$ cat config.mk
export PLATFORM = ihp-sg13g2
export DESIGN_NAME = packet_demux
export DESIGN_NICKNAME = d
export VERILOG_FILES = /design/src/rtl/packet_demux.sv
export SDC_FILE = /design/constraint.sdc
export NUM_CORES = 1
export LEC_CHECK = 0
export ABC_AREA = 1
export BUFFER_PORTS_ARGS = -buffer_cell sg13g2_buf_2
export CAP_MARGIN = 40
export CORE_MARGIN = 22
export CORE_UTILIZATION = 30
export DETAILED_ROUTE_END_ITERATION = 7
export MAX_ROUTING_LAYER = Metal4
export PLACE_DENSITY_LB_ADDON = 0.15
export SLEW_MARGIN = 25
export SYNTH_ARGS = -nofsm -noshare
export SYNTH_HDL_FRONTEND = slang
export SYNTH_SLANG_ARGS = --single-unit
$ cat constraint.sdc
create_clock -name clk -period 1.91 [get_ports clk]
set_clock_uncertainty 0.15 [all_clocks]
set_input_delay 0.4775 -clock clk [delete_from_list [all_inputs] [get_ports clk]]
set_output_delay 0.4775 -clock clk [all_outputs]
set_load 0.02 [all_outputs]
$ cat src/rtl/packet_demux.sv
// packet_demux: routes whole packets from one upstream stream to one of
// N_OUT downstream ports, each backed by a one-entry output register.
// The destination is latched on the first beat and held until the last beat.
// Packets aimed at a nonexistent port are swallowed and counted.
module packet_demux #(
    parameter int WIDTH = 8,
    parameter int N_OUT = 4,
    parameter int SEL_W = 2,
    parameter int CNT_W = 16
) (
    input  logic                   clk,
    input  logic                   rst_n,
    input  logic                   up_valid,
    output logic                   up_ready,
    input  logic [WIDTH-1:0]       up_data,
    input  logic                   up_last,
    input  logic [SEL_W-1:0]       up_sel,
    output logic [N_OUT-1:0]       down_valid,
    input  logic [N_OUT-1:0]       down_ready,
    output logic [N_OUT*WIDTH-1:0] down_data,
    output logic [N_OUT-1:0]       down_last,
    output logic                   busy,
    output logic [CNT_W-1:0]       drop_count
);

    typedef enum logic {
        IDLE  = 1'b0,
        ROUTE = 1'b1
    } state_t;

    state_t             r_state;
    logic [SEL_W-1:0]   r_route;
    logic [CNT_W-1:0]   r_drop;

    logic [SEL_W-1:0]   w_dst;
    logic               w_dst_ok;
    logic               w_accept;
    logic [N_OUT-1:0]   w_hit;
    logic [N_OUT-1:0]   w_port_rdy;
    logic [N_OUT-1:0]   w_load;
    logic [N_OUT-1:0]   w_full;

    // Destination follows up_sel between packets and the latched route mid-packet.
    assign w_dst    = (r_state == ROUTE) ? r_route : up_sel;
    assign w_dst_ok = ({1'b0, w_dst} < (SEL_W + 1)'(N_OUT));

    // Invalid destinations are always ready so the packet can be discarded.
    assign up_ready = w_dst_ok ? |(w_hit & w_port_rdy) : 1'b1;
    assign w_accept = up_valid & up_ready;

    assign busy       = (r_state == ROUTE);
    assign drop_count = r_drop;
    assign down_valid = w_full;

    generate
        for (genvar gi = 0; gi < N_OUT; gi++) begin : g_port
            logic             r_full;
            logic [WIDTH-1:0] r_data;
            logic             r_last;

            assign w_hit[gi]      = (w_dst == SEL_W'(gi));
            // A port can take a beat if empty or if it drains this same cycle.
            assign w_port_rdy[gi] = !r_full | down_ready[gi];
            assign w_load[gi]     = w_accept & w_dst_ok & w_hit[gi];
            assign w_full[gi]     = r_full;
            assign down_data[gi*WIDTH +: WIDTH] = r_data;
            assign down_last[gi]  = r_last;

            // Holding register: load wins over drain, so full stays set on overlap.
            always_ff @(posedge clk or negedge rst_n) begin
                if (!rst_n) begin
                    r_full <= 1'b0;
                    r_data <= '0;
                    r_last <= 1'b0;
                end else if (w_load[gi]) begin
                    r_full <= 1'b1;
                    r_data <= up_data;
                    r_last <= up_last;
                end else if (down_ready[gi]) begin
                    r_full <= 1'b0;
                end
            end
        end
    endgenerate

    // Packet-lock FSM: latch the route on the first beat, release on the last.
    always_ff @(posedge clk or negedge rst_n) begin
        if (!rst_n) begin
            r_state <= IDLE;
            r_route <= '0;
        end else if (w_accept) begin
            case (r_state)
                IDLE: begin
                    r_route <= up_sel;
                    r_state <= up_last ? IDLE : ROUTE;
                end
                ROUTE: begin
                    if (up_last) begin
                        r_state <= IDLE;
                    end
                end
                default: r_state <= IDLE;
            endcase
        end
    end

    // Saturating count of beats discarded for an out-of-range destination.
    always_ff @(posedge clk or negedge rst_n) begin
        if (!rst_n) begin
            r_drop <= '0;
        end else if (up_valid && !w_dst_ok && (r_drop != {CNT_W{1'b1}})) begin
            r_drop <= r_drop + CNT_W'(1);
        end
    end

endmodule

Word-level counts from Yosys, hierarchy flattened
Cells that the tools add are included.
Word-level totals
  flip-flop bits (word level): 43
  word-level logic and storage cells: 47
Operators by class
  mux-type cells: 10
  reduce and logical (&&, ||, !) cells: 10
  equal/unequal tests: 3
  bitwise gates (word level): 10
Operators by type and width (number)
  $mux W1: 9
  $reduce_bool A2 Y1: 4
  $and A1 B1 Y1: 5
  $and A4 B4 Y4: 1
  $eq A2 B2 Y1 const B: 2
  $logic_not A1 Y1: 4
  $or A1 B1 Y1: 4
  $reduce_or A4 Y1: 1
  $eq A2 B1 Y1 const B: 1
  $logic_not A2 Y1: 1
  $mux W2: 1

Depth between registers and ports, before layout
Gate-level depths: netlist of run 1.
  depth in word-level cells: 7
  mapped depth: 12
  mapped depth without buffers: 10

Least setup slack after synthesis of run 1
Ideal clock, no wire load.
  path kind: input port to output port
  start: input port up_sel[1]
  end: output port up_ready
  data arrival time: 0.875 ns
  buffers on the path: 0
  cell stages on the path: 6
  path slack: 0.407 ns
  required time: 1.282 ns
  path through: nand2_2 > nand2_2 > nand2_1 > nor2b_1 > nor2_1 > nand2_2
Between the ends
  cells in the longest elaborated chain, start to end: 4
  elaborated cells between the ends (all ways): 7
  those cells by class: 3 x eq/ne; 1 x mux; 1 x bitwise; 2 x reduce/logical
RTL lines
  start: declaration: RTL line 17  | input logic [SEL_W-1:0] up_sel,
  $mux W2 (*)
  $eq A2 B1 Y1 (tied with other cells): RTL line 61  | assign w_hit[gi] = (w_dst == SEL_W'(gi));
  $and A4 B4 Y4 (*): RTL line 48  | assign up_ready = w_dst_ok ? |(w_hit & w_port_rdy) : 1'b1;
  $reduce_or A4 Y1 (*): RTL line 48
  end: declaration: RTL line 14  | output logic up_ready,
Mark *: on every way between the ends. The rest lies on a longest branch, timed or not.

Final worst setup path of run 1
  start: register r_state (netlist: busy)
  end: output port up_ready
Between the ends
  cells in the longest elaborated chain, start to end: 4
  elaborated cells between the ends (all ways): 7
  those cells by class: 3 x eq/ne; 1 x mux; 1 x bitwise; 2 x reduce/logical
RTL lines
  start: declaration: RTL line 31  | state_t r_state;
  start signal: assignment: RTL line 95  | r_state <= up_last ? IDLE : ROUTE;
  $mux W2 (*)
  $eq A2 B1 Y1 (tied with other cells): RTL line 61
  $and A4 B4 Y4 (*): RTL line 48
  $reduce_or A4 Y1 (*): RTL line 48
Marks and branches as above.

==> results of run 1 <==
power breakdown:
part,switching (mW),total (mW),internal [mW]
Clock,0.208,0.389,0.181
Sequential,0.131,1.90,1.77
Combinational,0.840,1.33,0.494
Total,1.18,3.63,2.45
how the worst max path moves through the flow:
stage / start / endpoint / slack (ns) / cells past startpoint
6_report: busy / up_ready / 0.13 / 8
5_1_grt: busy / up_ready / 0.01 / 8
4_1_cts: busy / up_ready / 0.11 / 8
3_5_place_dp: up_sel[1] / up_ready / 0.17 / 8
3_3_place_gp: up_sel[0] / up_ready / 0.17 / 8
2_1_floorplan: up_sel[1] / up_ready / 0.41 / 6
logic make-up (layout without fill, tap and decap cells):
family	after synthesis	after routing	synth area share
and+or+nand+nor	151	151	0.318
DFF	43	43	0.546
buffers and inverters	43	103	0.127
AOI/OAI and AO/OA	3	3	0.00705
other	1	16	0.00188
Yosys cell counts (all sizes together):
| library cell | number | area share |
|---|---|---|
| a21oi | 1 | 0.0023 |
| buf | 34 | 0.11 |
| dfrbpq | 43 | 0.55 |
| inv | 9 | 0.015 |
| nand2 | 95 | 0.18 |
| nand2b | 5 | 0.013 |
| nand3 | 43 | 0.10 |
| nor2 | 4 | 0.0094 |
| nor2b | 3 | 0.0080 |
| nor3 | 1 | 0.0023 |
| o21ai | 2 | 0.0047 |
| tielo | 1 | 0.0019 |
per-layer routing:
metal / track usage / vias to the layer above
Metal1: - / 909
Metal2: 0.115 / 719
Metal3: 0.0840 / 9
Metal4: 0 / 0
Metal5: - / -
per-stage QoR:
step	power [mW]	hold WS (ns)	instances	setup slack, ns
final	3.63	0.139	316	0.133
after global routing	3.87	0.157	316	0.0102
after CTS	3.69	0.142	316	0.114
after detailed placement	3.29	0.129	302	0.165
after global placement	3.28	0.128	302	0.168
after floorplan	2.94	0.113	256	0.407
worst register-to-register path: stages (launching register included):
cell      delay, ns
dfrbpq_1       0.28
inv_4          0.06
nand2_2        0.03
nand2_2        0.10
nor2_2         0.12
nand2b_2       0.06
nand2_2        0.04
nor2_2         0.03
nor2b_2        0.10
buf_8          0.11
buf_1          0.16
nand3_1        0.10
nand2_1        0.06
final cells by class:
type / instances / area (um^2)
tie: 16 / 116
fill: 835 / 8000
inverter: 9 / 56.2
sequential: 43 / 2110
timing repair buffer: 80 / 724
clock buffer: 9 / 131
clock inverter: 5 / 27.2
multi-input combinational: 154 / 1260
sequential cells by signal (all words and copies together), names as in the netlist:
signal and flops:
g_port.r_data 32, g_port.r_full 4, g_port.r_last 4, r_route 2
busy 1
==> metrics.cfg, run 1 <==
[status]
status=finished, final reports clean

[timing]
slew_viol_final=0
hold_violations=0
fmax_ghz=0.563
setup_tns_ns=0
tightestPinTransition_ns=0.238
layout_min_cycle_time_ns=1.78
grt_setup_unrepaired=no
period_share=0.930
maxSlewHeadroom=0.905
drv_fanout=0
setup_violations=0

[die]
core_area_um2=12400
pin_count=76
rows=29
die_h_um=157
die-area_um2=24800
start_util=0.311
taps=0
die_x_um=157

[grt]
antenna_found_initial=0
grt_max_degree=9
grt_pass1_wl_mm=12.8
overflow=0
track_usage=0.0680
grt_pass1_vias=1828

[critical_path]
r2r_start=busy
reg2reg_depth=12
critical_path_buf_inv_count=2
cpPeakStageDelay_ns=0.28
critPathTopFamily=simple AND/OR/NAND/NOR gates
critical_path_class=flip-flop to output pin
r2r-end=g_port[2].r_data[6]
path_common_cell=nand2_2
arrival_ns=1.15
start_kind=flip-flop
required_ns=1.28
path_max_fanout=7
critPathSlowestCell=dfrbpq_1
cp-end-kind=output pin
crit_chain=inv_4, nand2_2, nand2_2, nand2_1, nor2b_1, nor2_1, nand2_2, buf_2
reg2reg_slack_ns=0.39

[cts]
h-tree-depth=3
cts_setup_buffers=0
clock_sinks=43
root_buffer=buf_4
clk_pin_slew_ns=0.05
hold_buffers=0
cts_tree=done
cts_buffers=9
clk_latency_ns=0.23
cts_max_path_buffers=2
cts_resized=0

[finish]
final_area_um2=4420
area_growth_pct=14.4
drive_gt1_frac=0.266
antennaDiodeCount=0
mostFrequentLayoutCells=nand2_1 (89), buf_2 (61), nand3_1 (43), dfrbpq_1 (43), buf_1 (17)
final_common_cell=nand2_1
fin_util=0.356
nNetsFinal=331

[logic_synthesis]
syn-cell-area_um2=3860
ys_seq_area_frac=0.546
ys_warn_count=1
synth_cells=241
syn_avg_cell_area_um2=16.0
ys_seq_elements=43
ys_types=22

[placed_design]
dpl.hpwl_mm=6.81
port-buffer-count=59
dpl_cell_area_um2=4260
routabilityCongestion=0.633

[routing]
wl_metal4_um=63
highest_layer=Metal4
drtAntennaViolNets=0
wl_metal3_mm=4.10
vias_per_cell=5.18
dr_total_vias=1637
drt_iter0_markers=77
wl_metal2_mm=4.45
detail_route.first_pass.iterations=4
wl_per_cell_um=27.3
wl_mm=8.61
drcViolationCount=0

[power]
power.density_nw_per_um2=821
leakage_nw=515
ir_worst_vdd_v=0.00935

[job]
max-cap-violations=0

[hold_path]
hp-start=g_port[2].r_data[7]
holdPathEnd=g_port[2].r_data[7]
whs_path_depth=2
hp-class=flip-flop to flip-flop

No activity file was read; power rests on OpenSTA's default activity.
==> inputs of run 2 (changes only) <==
--- a/config.mk
+++ b/config.mk
@@ -6,13 +6,14 @@
 export NUM_CORES = 1
 export LEC_CHECK = 0
 export ABC_AREA = 1
+export ABC_CLOCK_PERIOD_IN_PS = 1910
 export BUFFER_PORTS_ARGS = -buffer_cell sg13g2_buf_2
 export CAP_MARGIN = 40
 export CORE_MARGIN = 22
 export CORE_UTILIZATION = 30
 export DETAILED_ROUTE_END_ITERATION = 7
 export MAX_ROUTING_LAYER = Metal4
-export PLACE_DENSITY_LB_ADDON = 0.15
+export PLACE_DENSITY_LB_ADDON = 0.3
 export SLEW_MARGIN = 25
 export SYNTH_ARGS = -nofsm -noshare
 export SYNTH_HDL_FRONTEND = slang
==> metrics.cfg, run 2 (synthesized netlist as in run 1, its figures left out) <==
[finish]
mostFrequentLayoutCells=nand2_1 (89), buf_2 (61), nand3_1 (43), dfrbpq_1 (43), buf_1 (24)
final_common_cell=nand2_1
antennaDiodeCount=0  ; unchanged
nNetsFinal=337  ; +1.8%
top_register=g_port.r_data
fin_util=0.358  ; +0.00219
largest_reg_flops=32  ; unchanged
area_growth_pct=15.1
reg_top3=g_port.r_data (32), g_port.r_full (4), g_port.r_last (4)
drive_gt1_frac=0.258  ; -0.00806

[critical_path]
path_max_fanout=7  ; unchanged
cp-end-kind=output pin
start_kind=flip-flop
crit_chain=inv_4, nand2_2, nand2_2, nand2_1, nor2b_1, nor2_1, nand2_2, buf_2
arrival_ns=1.11  ; -0.04 ns
cpPeakStageDelay_ns=0.27  ; about the same
required_ns=1.28  ; about the same
critPathSlowestCell=dfrbpq_1
path_common_cell=nand2_2
critical_path_class=flip-flop to output pin

[power]
combPwrFrac=0.370  ; +0.002
p_seq_frac=0.524  ; about the same
p_sw_mw=1.18  ; about the same
leakage_nw=512  ; -0.52%
power.internal_mw=2.45  ; about the same
swShare=0.325  ; about the same
clkPwrFrac=0.107  ; about the same
ir_worst_vdd_v=0.0127  ; +36%
power.density_nw_per_um2=816  ; -0.61%

[status]
status=finished, final reports clean

[timing]
fmax_ghz=0.577  ; +2.5%
slew_viol_final=0  ; unchanged
setup_violations=0  ; unchanged
tightestPinTransition_ns=0.242  ; +0.00462 ns
drv_fanout=0  ; unchanged
layout_min_cycle_time_ns=1.73  ; -0.0428 ns
setup_tns_ns=0  ; unchanged
maxSlewHeadroom=0.903  ; -0.00184
hold_violations=0  ; unchanged
grt_setup_unrepaired=no
worst_slack_ns=0.176  ; +0.0428 ns
period_share=0.908  ; -0.0224

[routing]
wl_metal3_mm=3.95  ; -3.6%
dr_total_vias=1655  ; +1.1%
drt_iter0_markers=65  ; -16%
detail_route.first_pass.iterations=4  ; unchanged
wl_mm=8.61  ; about the same
drtAntennaViolNets=0  ; unchanged
drcViolationCount=0  ; unchanged
highest_layer=Metal4
vias_per_cell=5.14  ; -0.78%
wl_per_cell_um=26.7  ; -1.9%
wl_metal4_um=23  ; -63%
wl_metal2_mm=4.63  ; +4.2%

[cts]
cts_buffers=9  ; unchanged
cts_tree=done
root_buffer=buf_4
clk_latency_ns=0.24  ; about the same
cts_max_path_buffers=2  ; unchanged
h-tree-depth=3  ; unchanged
hold_buffers=0  ; unchanged
cts_resized=0  ; unchanged
clock_sinks=43  ; unchanged
cts_setup_buffers=0  ; unchanged
clk_pin_slew_ns=0.05  ; about the same

[grt]
track_usage=0.0674  ; -0.000627
grt_max_degree=9  ; unchanged
grt_pass1_wl_mm=12.5  ; -1.7%
antenna_found_initial=0  ; unchanged
overflow=0  ; unchanged
grt_pass1_vias=1788  ; -2.2%

[hold_path]
hp-class=flip-flop to flip-flop

[placed_design]
port-buffer-count=59  ; unchanged
place_ws_ns=0.199  ; +0.0339 ns
routabilityCongestion=0.656  ; +3.7%
dpl.hpwl_mm=6.95  ; +2.0%

[die]
die_h_um=157  ; unchanged
die_x_um=157  ; unchanged
taps=0  ; unchanged
core_area_um2=12400  ; unchanged
die-area_um2=24800  ; unchanged
pin_count=76  ; unchanged
start_util=0.311  ; unchanged
rows=29  ; unchanged

[job]
max-cap-violations=0  ; unchanged

[run 2: cell count changes in the layout (fill, tap and decap cells not counted)]
cell | previous run | this run
buf_1 | 17 | 24
buf_8 | 2 | 1
[run 2: final timing paths]
kind | startpoint | slack, ns | to | depth (start not counted)
max in group asynchronous | rst_n | 0.94 | g_port[3].r_data[3] | 3
min reg2reg | g_port[2].r_data[2] | 0.14 | g_port[2].r_data[2] | 2
max reg2reg | busy | 0.41 | g_port[1].r_data[4] | 12
min in group asynchronous | rst_n | 0.34 | g_port[3].r_data[5] | 1
min | g_port[2].r_data[2] | 0.14 | g_port[2].r_data[2] | 2
max | busy | 0.18 | up_ready | 8
[run 2: layout make-up]
class                   instances  area, um^2
flip-flops and latches         43        2110
clock buffers                   9         131
multi-input cells             154        1260
inverters                       9        56.2
clock inverters                 5        27.2
tie cells                      16         116
repair buffers                 86         751
fillers                       837        7970
[run 2: power by group through the flow]
| stage | clock (mW) | sequential [mW] | combinational (mW) |
|---|---|---|---|
| 2_1_floorplan | 0 | 2.06 | 0.878 |
| 3_3_place_gp | 0 | 1.91 | 1.35 |
| 3_5_place_dp | 0 | 1.92 | 1.37 |
| 4_1_cts | 0.397 | 1.90 | 1.37 |
| 5_1_grt | 0.430 | 1.93 | 1.50 |
| 6_report | 0.386 | 1.90 | 1.34 |
[run 2: through the flow]
stage,instances,area [um^2],total power [mW],hold WS [ns]
6_report,322,4440,3.63,0.139
5_1_grt,322,4440,3.86,0.154
4_1_cts,322,4440,3.67,0.143
3_5_place_dp,308,4290,3.28,0.130
3_3_place_gp,308,4290,3.26,0.126
2_1_floorplan,256,3970,2.94,0.113
[run 2: layer usage]
metal	track usage	vias to the layer above
Metal1	-	919
Metal2	0.117	732
Metal3	0.0810	4
Metal4	0	0
Metal5	-	-
[run 2: critical path: cells and delay by family, from the launching register on]
family	cells	cell delay, ns
buf+inv	2	0.17
flops	1	0.27
simple gates	6	0.42
==> inputs of run 3 (changes only) <==
--- a/config.mk
+++ b/config.mk
@@ -6,7 +6,7 @@
 export NUM_CORES = 1
 export LEC_CHECK = 0
 export ABC_AREA = 1
-export ABC_CLOCK_PERIOD_IN_PS = 1910
+export ABC_CLOCK_PERIOD_IN_PS = 2250
 export BUFFER_PORTS_ARGS = -buffer_cell sg13g2_buf_2
 export CAP_MARGIN = 40
 export CORE_MARGIN = 22
@@ -14,6 +14,7 @@
 export DETAILED_ROUTE_END_ITERATION = 7
 export MAX_ROUTING_LAYER = Metal4
 export PLACE_DENSITY_LB_ADDON = 0.3
+export SKIP_CTS_REPAIR_TIMING = 1
 export SLEW_MARGIN = 25
 export SYNTH_ARGS = -nofsm -noshare
 export SYNTH_HDL_FRONTEND = slang
==> constraint.sdc (replaced) <==
create_clock -name clk -period 2.25 [get_ports clk]
set_clock_uncertainty 0.15 [all_clocks]
set_input_delay 0.5625 -clock clk [delete_from_list [all_inputs] [get_ports clk]]
set_output_delay 0.5625 -clock clk [all_outputs]
set_load 0.02 [all_outputs]
==> metrics.cfg, run 3 (synthesized netlist as in run 1, its figures left out) <==
[status]
status=finished, final reports clean

[cts]
cts_tree=done
cts_buffers=9  ; unchanged
clk_pin_slew_ns=0.04  ; about the same
clock_sinks=43  ; unchanged
h-tree-depth=3  ; unchanged
root_buffer=buf_4
clk_latency_ns=0.23  ; about the same
cts_max_path_buffers=2  ; unchanged

[critical_path]
path_max_fanout=7  ; unchanged
arrival_ns=1.18  ; +0.07 ns
r2r_start=busy
start_kind=primary input
critical_path_class=primary input to output pin
cp-end-kind=output pin
crit_start=up_sel[0]
required_ns=1.54  ; +0.26 ns

[timing]
drv_fanout=0  ; unchanged
setup_tns_ns=0  ; unchanged
setup_violations=0  ; unchanged
tightestPinTransition_ns=0.226  ; -0.0161 ns
fmax_ghz=0.528
slew_viol_final=0  ; unchanged
maxSlewHeadroom=0.910  ; +0.00643
grt_setup_unrepaired=no
worst_slack_ns=0.357  ; +0.181 ns
period_share=0.841
hold_violations=0  ; unchanged
layout_min_cycle_time_ns=1.89

[routing]
wl_metal3_mm=4.06  ; +2.7%
wl_metal4_um=29  ; +26%
wl_per_cell_um=26.8  ; +0.29%
drtAntennaViolNets=0  ; unchanged
wl_metal2_mm=4.55  ; -1.9%
drt_iter0_markers=29  ; -55%
detail_route.first_pass.iterations=4  ; unchanged
dr_total_vias=1673  ; +1.1%
drcViolationCount=0  ; unchanged
wl_mm=8.64  ; +0.29%
vias_per_cell=5.20  ; +1.1%

[finish]
drive_gt1_frac=0.252  ; -0.00621
top_register=g_port.r_data
largest_reg_flops=32  ; unchanged
reg_top3=g_port.r_data (32), g_port.r_full (4), g_port.r_last (4)
final_common_cell=nand2_1
antennaDiodeCount=0  ; unchanged
nNetsFinal=337  ; unchanged
mostFrequentLayoutCells=nand2_1 (89), buf_2 (59), nand3_1 (43), dfrbpq_1 (43), buf_1 (26)
area_growth_pct=15.0  ; about the same

[hold_path]
hp-start=g_port[2].r_data[0]
hp-class=flip-flop to flip-flop

[placed_design]
dpl.hpwl_mm=7.02  ; +1.0%
routabilityCongestion=0.666  ; +1.5%
port-buffer-count=59  ; unchanged
place_ws_ns=0.360  ; +0.161 ns

[job]
max-cap-violations=0  ; unchanged

[power]
leakage_nw=511  ; -0.18%
ir_worst_vdd_v=0.00761  ; -40%
power.density_nw_per_um2=691  ; -15%

[grt]
grt_pass1_vias=1881  ; +5.2%
overflow=0  ; unchanged
track_usage=0.0680  ; +0.000627
antenna_found_initial=0  ; unchanged
grt_max_degree=9  ; unchanged
grt_pass1_wl_mm=12.7  ; +1.6%

[die]
start_util=0.311  ; unchanged
taps=0  ; unchanged
core_area_um2=12400  ; unchanged
die_x_um=157  ; unchanged
rows=29  ; unchanged
die_h_um=157  ; unchanged
die-area_um2=24800  ; unchanged
pin_count=76  ; unchanged

run 3: cell types whose count changed in the layout (fill, tap and decap cells not counted):
| cell | delta |
|---|---|
| buf_2 | -2 |
| buf_1 | +2 |
run 3: cell type report:
class | count | area (um^2)
clock buffer | 9 | 131
clock inverter | 5 | 27.2
fill | 847 | 7980
inverter | 9 | 56.2
multi-input combinational | 154 | 1260
sequential | 43 | 2110
tie | 16 | 116
timing repair buffer | 86 | 748
run 3: path summary, 6_finish.rpt:
| path | to | slack (ns) | cells past startpoint |
|---|---|---|---|
| worst min register to register | g_port[2].r_data[0] | 0.14 | 2 |
| min in group asynchronous | g_port[3].r_data[1] | 0.56 | 2 |
| worst min-delay path | g_port[2].r_data[0] | 0.14 | 2 |
| worst max register to register | g_port[0].r_data[5] | 0.67 | 12 |
| max in group asynchronous | g_port[0].r_full | 1.07 | 3 |
| worst max-delay path | up_ready | 0.36 | 8 |
run 3: per-stage QoR:
step / hold slack (ns) / std cells / total power, mW / instance area (um^2) / util
after floorplan: 0.113 / 256 / 2.49 / 3970 / -
final: 0.138 / 322 / 3.07 / 4440 / 0.358
after global routing: 0.153 / 322 / 3.27 / 4440 / 0.358
after CTS: 0.143 / 322 / 3.11 / 4440 / 0.358
after detailed placement: 0.129 / 308 / 2.78 / 4280 / 0.345
after global placement: 0.129 / 308 / 2.76 / 4280 / 0.345
run 3: per-layer routing:
layer	vias to the layer above	GRT usage	share of wire
Metal5	-	-	0
Metal4	0	0	0.0034
Metal3	12	0.0832	0.47
Metal2	742	0.116	0.53
Metal1	919	-	-
run 3: worst max-delay path: stages:
cell and delay (ns):
buf_2 0.06, nand2_2 0.04, nand2_2 0.09, nand3_1 0.07
nand2_1 0.10, inv_1 0.06, nand2_2 0.08, buf_2 0.12
run 3: report_power, final:
part / total (mW) / internal, mW / switching (mW)
Combinational: 1.12 / 0.412 / 0.713
Sequential: 1.61 / 1.50 / 0.110
Clock: 0.330 / 0.154 / 0.176
